File: src/rtl/seg7_pkg.sv
// Shared types and constants for the scanned 4-digit 7-segment display.
//   conv_state_t : binary-to-BCD converter states
//   NDIG         : number of multiplexed digits
//   SEG_BLANK    : all segments off (active-low)
//   SEG_DASH     : only segment g lit, shown on every digit when out of range
//   BCD_MAX      : largest value that fits in NDIG decimal digits
package seg7_pkg;

    typedef enum logic [1:0] {
        IDLE  = 2'd0,
        SHIFT = 2'd1,
        LATCH = 2'd2
    } conv_state_t;

    localparam int NDIG = 4;

    localparam logic [6:0] SEG_BLANK = 7'b1111111;
    localparam logic [6:0] SEG_DASH  = 7'b1111110;

    localparam int BCD_MAX = 9999;

endpackage

File: src/rtl/bcd_to_seg7.sv
// Combinational BCD digit to active-low 7-segment pattern.
//   digit : 4-bit BCD code (10..15 are invalid and give a dark digit)
//   seg   : segments a..g on seg[6:0], 0 = lit
module bcd_to_seg7
    import seg7_pkg::*;
(
    input  logic [3:0] digit,
    output logic [6:0] seg
);

    always_comb begin
        seg = SEG_BLANK;
        case (digit)
            4'd0: seg = 7'b0000001;
            4'd1: seg = 7'b1001111;
            4'd2: seg = 7'b0010010;
            4'd3: seg = 7'b0000110;
            4'd4: seg = 7'b1001100;
            4'd5: seg = 7'b0100100;
            4'd6: seg = 7'b0100000;
            4'd7: seg = 7'b0001111;
            4'd8: seg = 7'b0000000;
            4'd9: seg = 7'b0000100;
            default: seg = SEG_BLANK;
        endcase
    end

endmodule

File: src/rtl/display_scan_ctrl.sv
// Scanned 4-digit 7-segment display controller.
// A binary value is accepted with load (only while idle), converted to BCD by
// a sequential shift-add-3 engine, then latched into the display registers.
// A refresh prescaler steps the active digit every DIV = CLK_HZ/SCAN_HZ cycles.
//   clk, rst_n : clock, synchronous active-low reset
//   load/value : conversion request and binary operand
//   blank_lz   : blank leading zeros (units digit always shown)
//   busy       : conversion in progress
//   done       : one-cycle pulse after the display registers update
//   overflow   : last latched value exceeded 9999 (all digits show a dash)
//   an, seg    : active-low anode enables (an[0] = units) and segments a..g
module display_scan_ctrl
    import seg7_pkg::*;
#(
    parameter int WIDTH   = 14,
    parameter int CLK_HZ  = 100_000_000,
    parameter int SCAN_HZ = 1000
) (
    input  logic             clk,
    input  logic             rst_n,
    input  logic             load,
    input  logic [WIDTH-1:0] value,
    input  logic             blank_lz,
    output logic             busy,
    output logic             done,
    output logic             overflow,
    output logic [3:0]       an,
    output logic [6:0]       seg
);

    localparam int DIV = CLK_HZ / SCAN_HZ;
    localparam int PW  = (DIV > 1) ? $clog2(DIV) : 1;
    localparam int CW  = $clog2(WIDTH + 1);
    localparam int BW  = 4 * NDIG;

    conv_state_t      state_q, state_d;
    logic [WIDTH-1:0] shreg_q, shreg_d;
    logic [BW-1:0]    bcd_q, bcd_d;
    logic [CW-1:0]    cnt_q, cnt_d;
    logic             ovf_pend_q, ovf_pend_d;
    logic [BW-1:0]    disp_q, disp_d;
    logic             overflow_q, overflow_d;
    logic             done_q, done_d;
    logic [PW-1:0]    presc_q, presc_d;
    logic [1:0]       idx_q, idx_d;

    logic [BW-1:0]    bcd_adj;
    logic [NDIG-1:0]  blank_vec;
    logic [3:0]       digit_mux;
    logic [6:0]       seg_raw;
    logic             tick;

    // Add-3 correction applied to every nibble before each shift.
    for (genvar gi = 0; gi < NDIG; gi++) begin : g_adj
        assign bcd_adj[4*gi +: 4] = (bcd_q[4*gi +: 4] >= 4'd5) ?
                                    bcd_q[4*gi +: 4] + 4'd3 : bcd_q[4*gi +: 4];
    end

    // A digit is a leading zero when it and every higher digit are zero.
    for (genvar gi = 0; gi < NDIG; gi++) begin : g_blank
        if (gi == 0) begin : g_units
            assign blank_vec[gi] = 1'b0;
        end else begin : g_upper
            assign blank_vec[gi] = blank_lz & ~overflow_q &
                                   (disp_q[BW-1:4*gi] == '0);
        end
    end

    always_comb begin
        state_d    = state_q;
        shreg_d    = shreg_q;
        bcd_d      = bcd_q;
        cnt_d      = cnt_q;
        ovf_pend_d = ovf_pend_q;
        disp_d     = disp_q;
        overflow_d = overflow_q;
        done_d     = 1'b0;

        case (state_q)
            IDLE: begin
                if (load) begin
                    shreg_d    = value;
                    bcd_d      = '0;
                    cnt_d      = CW'(WIDTH);
                    ovf_pend_d = (32'(value) > BCD_MAX);
                    state_d    = SHIFT;
                end
            end
            SHIFT: begin
                {bcd_d, shreg_d} = {bcd_adj, shreg_q} << 1;
                cnt_d = cnt_q - CW'(1);
                // Last of the WIDTH shifts happens on this edge.
                if (cnt_q == CW'(1)) begin
                    state_d = LATCH;
                end
            end
            LATCH: begin
                disp_d     = bcd_q;
                overflow_d = ovf_pend_q;
                done_d     = 1'b1;
                state_d    = IDLE;
            end
            default: state_d = IDLE;
        endcase

        // Refresh prescaler and scan index run independently of the converter.
        tick    = (presc_q == PW'(DIV - 1));
        presc_d = tick ? '0 : presc_q + PW'(1);
        idx_d   = tick ? idx_q + 2'd1 : idx_q;
    end

    always_ff @(posedge clk) begin
        if (!rst_n) begin
            state_q    <= IDLE;
            shreg_q    <= '0;
            bcd_q      <= '0;
            cnt_q      <= '0;
            ovf_pend_q <= 1'b0;
            disp_q     <= '0;
            overflow_q <= 1'b0;
            done_q     <= 1'b0;
            presc_q    <= '0;
            idx_q      <= '0;
        end else begin
            state_q    <= state_d;
            shreg_q    <= shreg_d;
            bcd_q      <= bcd_d;
            cnt_q      <= cnt_d;
            ovf_pend_q <= ovf_pend_d;
            disp_q     <= disp_d;
            overflow_q <= overflow_d;
            done_q     <= done_d;
            presc_q    <= presc_d;
            idx_q      <= idx_d;
        end
    end

    assign digit_mux = disp_q[4*idx_q +: 4];

    bcd_to_seg7 u_seg (
        .digit (digit_mux),
        .seg   (seg_raw)
    );

    always_comb begin
        an  = blank_vec[idx_q] ? 4'b1111 : ~(4'b0001 << idx_q);
        seg = overflow_q ? SEG_DASH : seg_raw;
    end

    assign busy     = (state_q != IDLE);
    assign done     = done_q;
    assign overflow = overflow_q;

endmodule

File: config.mk
export PLATFORM = asap7
export DESIGN_NAME = display_scan_ctrl
export DESIGN_NICKNAME = d
export VERILOG_FILES = /design/src/rtl/seg7_pkg.sv /design/src/rtl/bcd_to_seg7.sv /design/src/rtl/display_scan_ctrl.sv
export SDC_FILE = /design/constraint.sdc
export NUM_CORES = 1
export LEC_CHECK = 0
export ABC_AREA = 1
export BUFFER_PORTS_ARGS = -buffer_cell BUFx4_ASAP7_75t_R
export CORE_MARGIN = 1
export CORE_UTILIZATION = 50
export CORNER = WC
export CTS_CLUSTER_SIZE = 14
export DETAILED_ROUTE_END_ITERATION = 16
export GPL_TIMING_DRIVEN = 0
export MAX_ROUTING_LAYER = M5
export PLACE_DENSITY = 0.77
export SYNTH_ARGS = -nofsm -noshare
export SYNTH_HDL_FRONTEND = slang
export SYNTH_HIERARCHICAL = 1
export SYNTH_MINIMUM_KEEP_SIZE = 0
export SYNTH_SLANG_ARGS = --single-unit
export TNS_END_PERCENT = 30
File: constraint.sdc
# times in ps, capacitances in fF
create_clock -name clk -period 730 [get_ports clk]
set_input_delay 73 -clock clk [delete_from_list [all_inputs] [get_ports clk]]
set_output_delay 73 -clock clk [all_outputs]
set_load 1 [all_outputs]
# Word-level counts from Yosys, hierarchy flattened
# Memories as Yosys holds them, arrays and structs flattened.
# Cells that the tools add are included.
# Widths: inputs -> output; s select.
word_totals:
  regBits: 74
  mem_bits_ro: 112
  mem_count: 1
  input_bits: 18
classes:
  n_shift: 2
  n_addsub: 7
  reduce_logical: 10
  magnitude_cmp: 6
  bitwise_logic: 7
  n_mux: 18
  n_eq_ne: 6
memory_table:
  columns: ["name", "words", "word_bits", "read_ports", "rd_ports_with_merged_regs", "write_ports", "line_no", "text"]
  rows:
  - ["(no name shown)", 16, 7, 1, 0, 0, "bcd_to_seg7.sv:13", "case (digit)"]
ops:
  columns: ["operator", "n"]
  rows:
  - ["$pmux 16 s2", 1]
  - ["$pmux 14 s2", 1]
  - ["$mux 4", 5]
  - ["$add 17x1->17 const B", 1]
  - ["$eq 17x17->1 const B", 1]
  - ["$ge 4x3->1 const B", 4]
  - ["$mux 16", 1]
  - ["$shiftx 16x5->4", 1]
  - ["$gt 14x14->1 const B", 1]
  - ["$mux 14", 1]
  - ["$add 4x2->4 const B", 3]
  - ["$logic_not 12->1", 1]
  - ["$logic_not 8->1", 1]
  - ["$pmux 4 s2", 1]
  - ["$mux 7", 1]
  - ["$reduce_and 2->1", 3]
  - ["$and 1x1->1", 4]
  - ["$eq 4x1->1 const B", 1]
  - ["$logic_not 4->1", 1]
  - ["$mux 2", 2]
  - ["$ne 2x2->1 const B", 2]
  - ["$not 4->4", 1]
  - ["$pmux 2 s2", 1]
  - ["$reduce_bool 2->1", 2]
  - ["13 further kinds", 15]

# Logic depth before layout (Yosys ltp)
logic_depth:
  depth_word: 6
  mapped_depth: 12
  depth_no_buf: 10

# Hierarchy
# Netlist, hierarchy kept.
modules_own_cells:
  columns: ["module", "cells_each", "seq_area_each_um2", "area_per_inst_um2", "instances"]
  rows:
  - ["display_scan_ctrl", 490, 21.578, 61.178, 1]
  - ["bcd_to_seg7", 24, 0.000, 2.377, 1]

# Least setup slack after synthesis
# OpenSTA, ideal clock, no wires.
synth_path:
  path_kind: "register to output"
  from: "register idx_q[1]"
  to: "output port seg[1]"
  arrival_time_ps: 447.1
  slack_ps: 209.9
  t_required_ps: 657.0
  path_stages_with_launch: 11
  cell_sequence: "DFFHQNx1 > BUFx2 > INVx1 > NOR2x1 > INVx1 > OAI22x1 > AO221x1 > BUFx6f > OAI21x1 > OAI21x1 > OR2x2"
synth_via:
  elab_chain_cells: 3
synth_lines:
  columns: ["item", "line_no", "text"]
  rows:
  - ["start, declared", "display_scan_ctrl.sv:45", "logic [1:0] idx_q, idx_d;"]
  - ["start signal, assigned", "display_scan_ctrl.sv:134", "idx_q <= idx_d;"]
  - ["$shiftx 16x5->4", "display_scan_ctrl.sv:138", "assign digit_mux = disp_q[4*idx_q +: 4];"]
  - ["via digit_mux[1]", "display_scan_ctrl.sv:49", "logic [3:0] digit_mux;"]
  - ["$mem_v2 16x7", null, null]
  - ["via seg_raw[1]", "display_scan_ctrl.sv:50", "logic [6:0] seg_raw;"]
  - ["$mux 7", "display_scan_ctrl.sv:147", "seg = overflow_q ? SEG_DASH : seg_raw;"]
  - ["end, declared", "display_scan_ctrl.sv:28", "output logic [6:0] seg"]
# The timed path passes the listed nets, and every way through them passes these cells.

# Worst setup path in the final report
# Ends and elaborated chain as after synthesis.

==> run metrics <==
Via density 6.30; area grow syn2layout 11.4%; TritonCTS clock tree done; hold_buf cts 0; pre-CTS setup slack 146 ps; first drt pass iteration count 2; Critical path buffers and inverters 5; drt wl/cell 1.52 um; WP data arrival 612 ps; Peak supply drop 0.00111 V; clk root buf BUFx4; hpwl dp 773 um; setup bufs post-CTS 0; syn_nets 532; leakage power 979 nW; Hold WC Path Type in2reg; # H-tree levels 3; CP Max Fanout 9; Final Hold Vio Count 0; final period utilization 93.8%; Power Total 202 uW; vias 4051; WS Path Type reg2out; row count 41; cell area after layout 70.8 um2; status finished clean; sequential element share of the synthesized area 34.0%; Pwr per Cell Area 2850 mW/mm2; Top-Level Pins 32; core area 124 um2; Fin Setup TNS 0 ps; asr flop ratio synth 0%; detailed-route DRC error count 0; cell family with most CP delay buffers and inverters; full die area 176 um2; worst slew pin tran 115 ps; gr usage total 9.53%; Initial Util 51.1%; syn_area_per_cell 0.124 um2; Routed WL 980 um; clock sink count 74; hold_ws 48.1 ps; Final #Nets 574; Post-Syn Instances 514; CP Launch Type flip-flop; pin count of the biggest net entering global routing 12; slowest stage delay, CP 77 ps; Req. time, crit path 657 ps; # port buffers 31; total gr overflow 0; Slew headroom 64.0%; pins over their slew limit 0; Post-CTS Resized 0; Synth Cell Area 63.6 um2; Die Span X 13.3 um; fin crit period 685 ps; Worst-Skew Late Latency 92 ps; Seq cells post-synth 74; Synth Flop Type DFFHQNx1; Final Skew 7.27 ps; worst-case clock buffer depth 2; vias in the first global route 3897; Synthesis Warnings 33; Num CTS Buffers 9; crit path max-delay cell type DFFHQNx1; Setup Viol. Count Final 0; Max Cap Viol 0; Fmax achieved 1.46 GHz; cells along the critical path BUFx2, INVx1, NOR2x1, INVx1, OAI22x1, AO221x1, BUFx6f, OAI21x1, OAI21x1, OR2x2, BUFx4; distinct cell type count after synthesis 36; Reg clk slew, reported paths 34 ps; Die Y 13.3 um; diode count 0; setup ws final 45.0 ps; first-pass GRT wire length 1.72 mm; Final ANT Viol Nets 0; RSZ-0062 raised after global routing false; RD Place Congestion 0.559; 1st-iter DRT viols 53; share of cells above drive strength 1 35.7%; placed cell areas 69.1 um2; CP endpoint kind primary output
## final timing paths
| check | startpoint | endpoint | slack [ps] | depth (start not counted) |
|---|---|---|---|---|
| worst max-delay path | idx_q[1] | seg[1] | 45 | 11 |
| worst min-delay path | value[13] | ovf_pend_q | 48 | 4 |
| worst max register to register | presc_q[0] | presc_q[4] | 352 | 6 |
| worst min register to register | bcd_q[10] | bcd_q[10] | 103 | 2 |
## synth_stat cells (5+ instances only)
| library cell | count | area, um2 |
|---|---|---|
| INVx2 | 5 | 0.292 |
| AND3x1 | 7 | 0.612 |
| DFFHQNx1 | 74 | 21.6 |
| BUFx2 | 35 | 2.55 |
| BUFx3 | 5 | 0.437 |
| NAND3x1 | 11 | 1.76 |
| BUFx6f | 10 | 1.46 |
| AOI21x1 | 21 | 2.45 |
| OR2x2 | 8 | 0.700 |
| OAI21x1 | 18 | 2.10 |
| OA211x2 | 30 | 3.50 |
| XOR2x2 | 9 | 1.44 |
| OR3x1 | 9 | 0.787 |
| NAND2x1 | 66 | 5.77 |
| NOR2x1 | 40 | 3.50 |
| AO21x1 | 32 | 2.80 |
| AND2x2 | 24 | 2.10 |
| INVx1 | 64 | 2.80 |
| AND3x4 | 5 | 1.02 |
| OA21x2 | 8 | 0.816 |
## cells by family (layout without fill, tap and decap cells)
| logic type | after synthesis | count (layout) | share of synthesized area, % |
|---|---|---|---|
| XOR/XNOR | 10 | 10 | 2.52 |
| AO/OA/AOI/OAI | 125 | 125 | 21.9 |
| buffers and inverters | 121 | 168 | 12.5 |
| AND/OR/NAND/NOR | 184 | 184 | 29.2 |
| flip-flops | 74 | 74 | 34.0 |
## power breakdown
group / internal, mW / total [mW] / leakage [nW] / switching, mW
combinational: 0.0188 / 0.0362 / 758 / 0.0166
clock: 0.0308 / 0.0616 / 28.2 / 0.0307
sequential: 0.100 / 0.104 / 193 / 0.00363
## sequential cells by signal (all words and copies together) (netlist names)
name / count
presc_q: 17
bcd_q: 16
disp_q: 16
shreg_q: 14
cnt_q: 4
idx_q: 2
state_q: 2
done: 1
overflow: 1
ovf_pend_q: 1
## area by class of cell
cell class              count  area (um2)
repair buffers             31        3.16
multi-input cells         319        34.1
clock inverters             1      0.0729
clock buffers              15        1.62
plain buffers              52        4.83
inverters                  69        3.09
fillers                   646        53.5
well taps                  82        2.39
flip-flops and latches     74        21.6
## metrics by stage
step	utilization (%)	std cells
after floorplan	-	514
after global placement	55.6	627
after detailed placement	55.6	627
after CTS	56.9	643
after global routing	56.9	643
final	56.9	643
## worst register-to-register path, stage by stage (launching register included)
cell and delay, ps:
DFFHQNx1 105, NOR2x2 45, NAND2x2 44, NOR3x2 43, AOI21x1 36, BUFx6f 43
AND3x4 41
## routing by layer
| metal | up-vias | track usage (%) | wire length [um] |
|---|---|---|---|
| M1 | 1726 | - | - |
| M2 | 2167 | 17.1 | 424 |
| M3 | 142 | 14.6 | 480 |
| M4 | 16 | 2.08 | 60 |
| M5 | 0 | 1.76 | 15 |
| M6 | 0 | - | 0 |
| M7 | - | - | 0 |
## placed cells by master (no fill, tap or decap), types with 7 or more instances in the layout
cell / Yosys / final
AO21x1: 32 / 32
NOR2x1: 40 / 40
AND3x1: 7 / 7
OR2x2: 8 / 8
NAND2x1: 66 / 66
OA21x2: 8 / 8
OAI21x1: 18 / 18
NAND3x1: 11 / 11
DFFHQNx1: 74 / 74
XOR2x2: 9 / 9
OR3x1: 9 / 9
AND2x2: 24 / 24
OA211x2: 30 / 30
BUFx2: 35 / 39
BUFx6f: 10 / 10
AOI21x1: 21 / 21
BUFx4: 0 / 40
INVx1: 64 / 64
(Power assumes the default switching activity.)
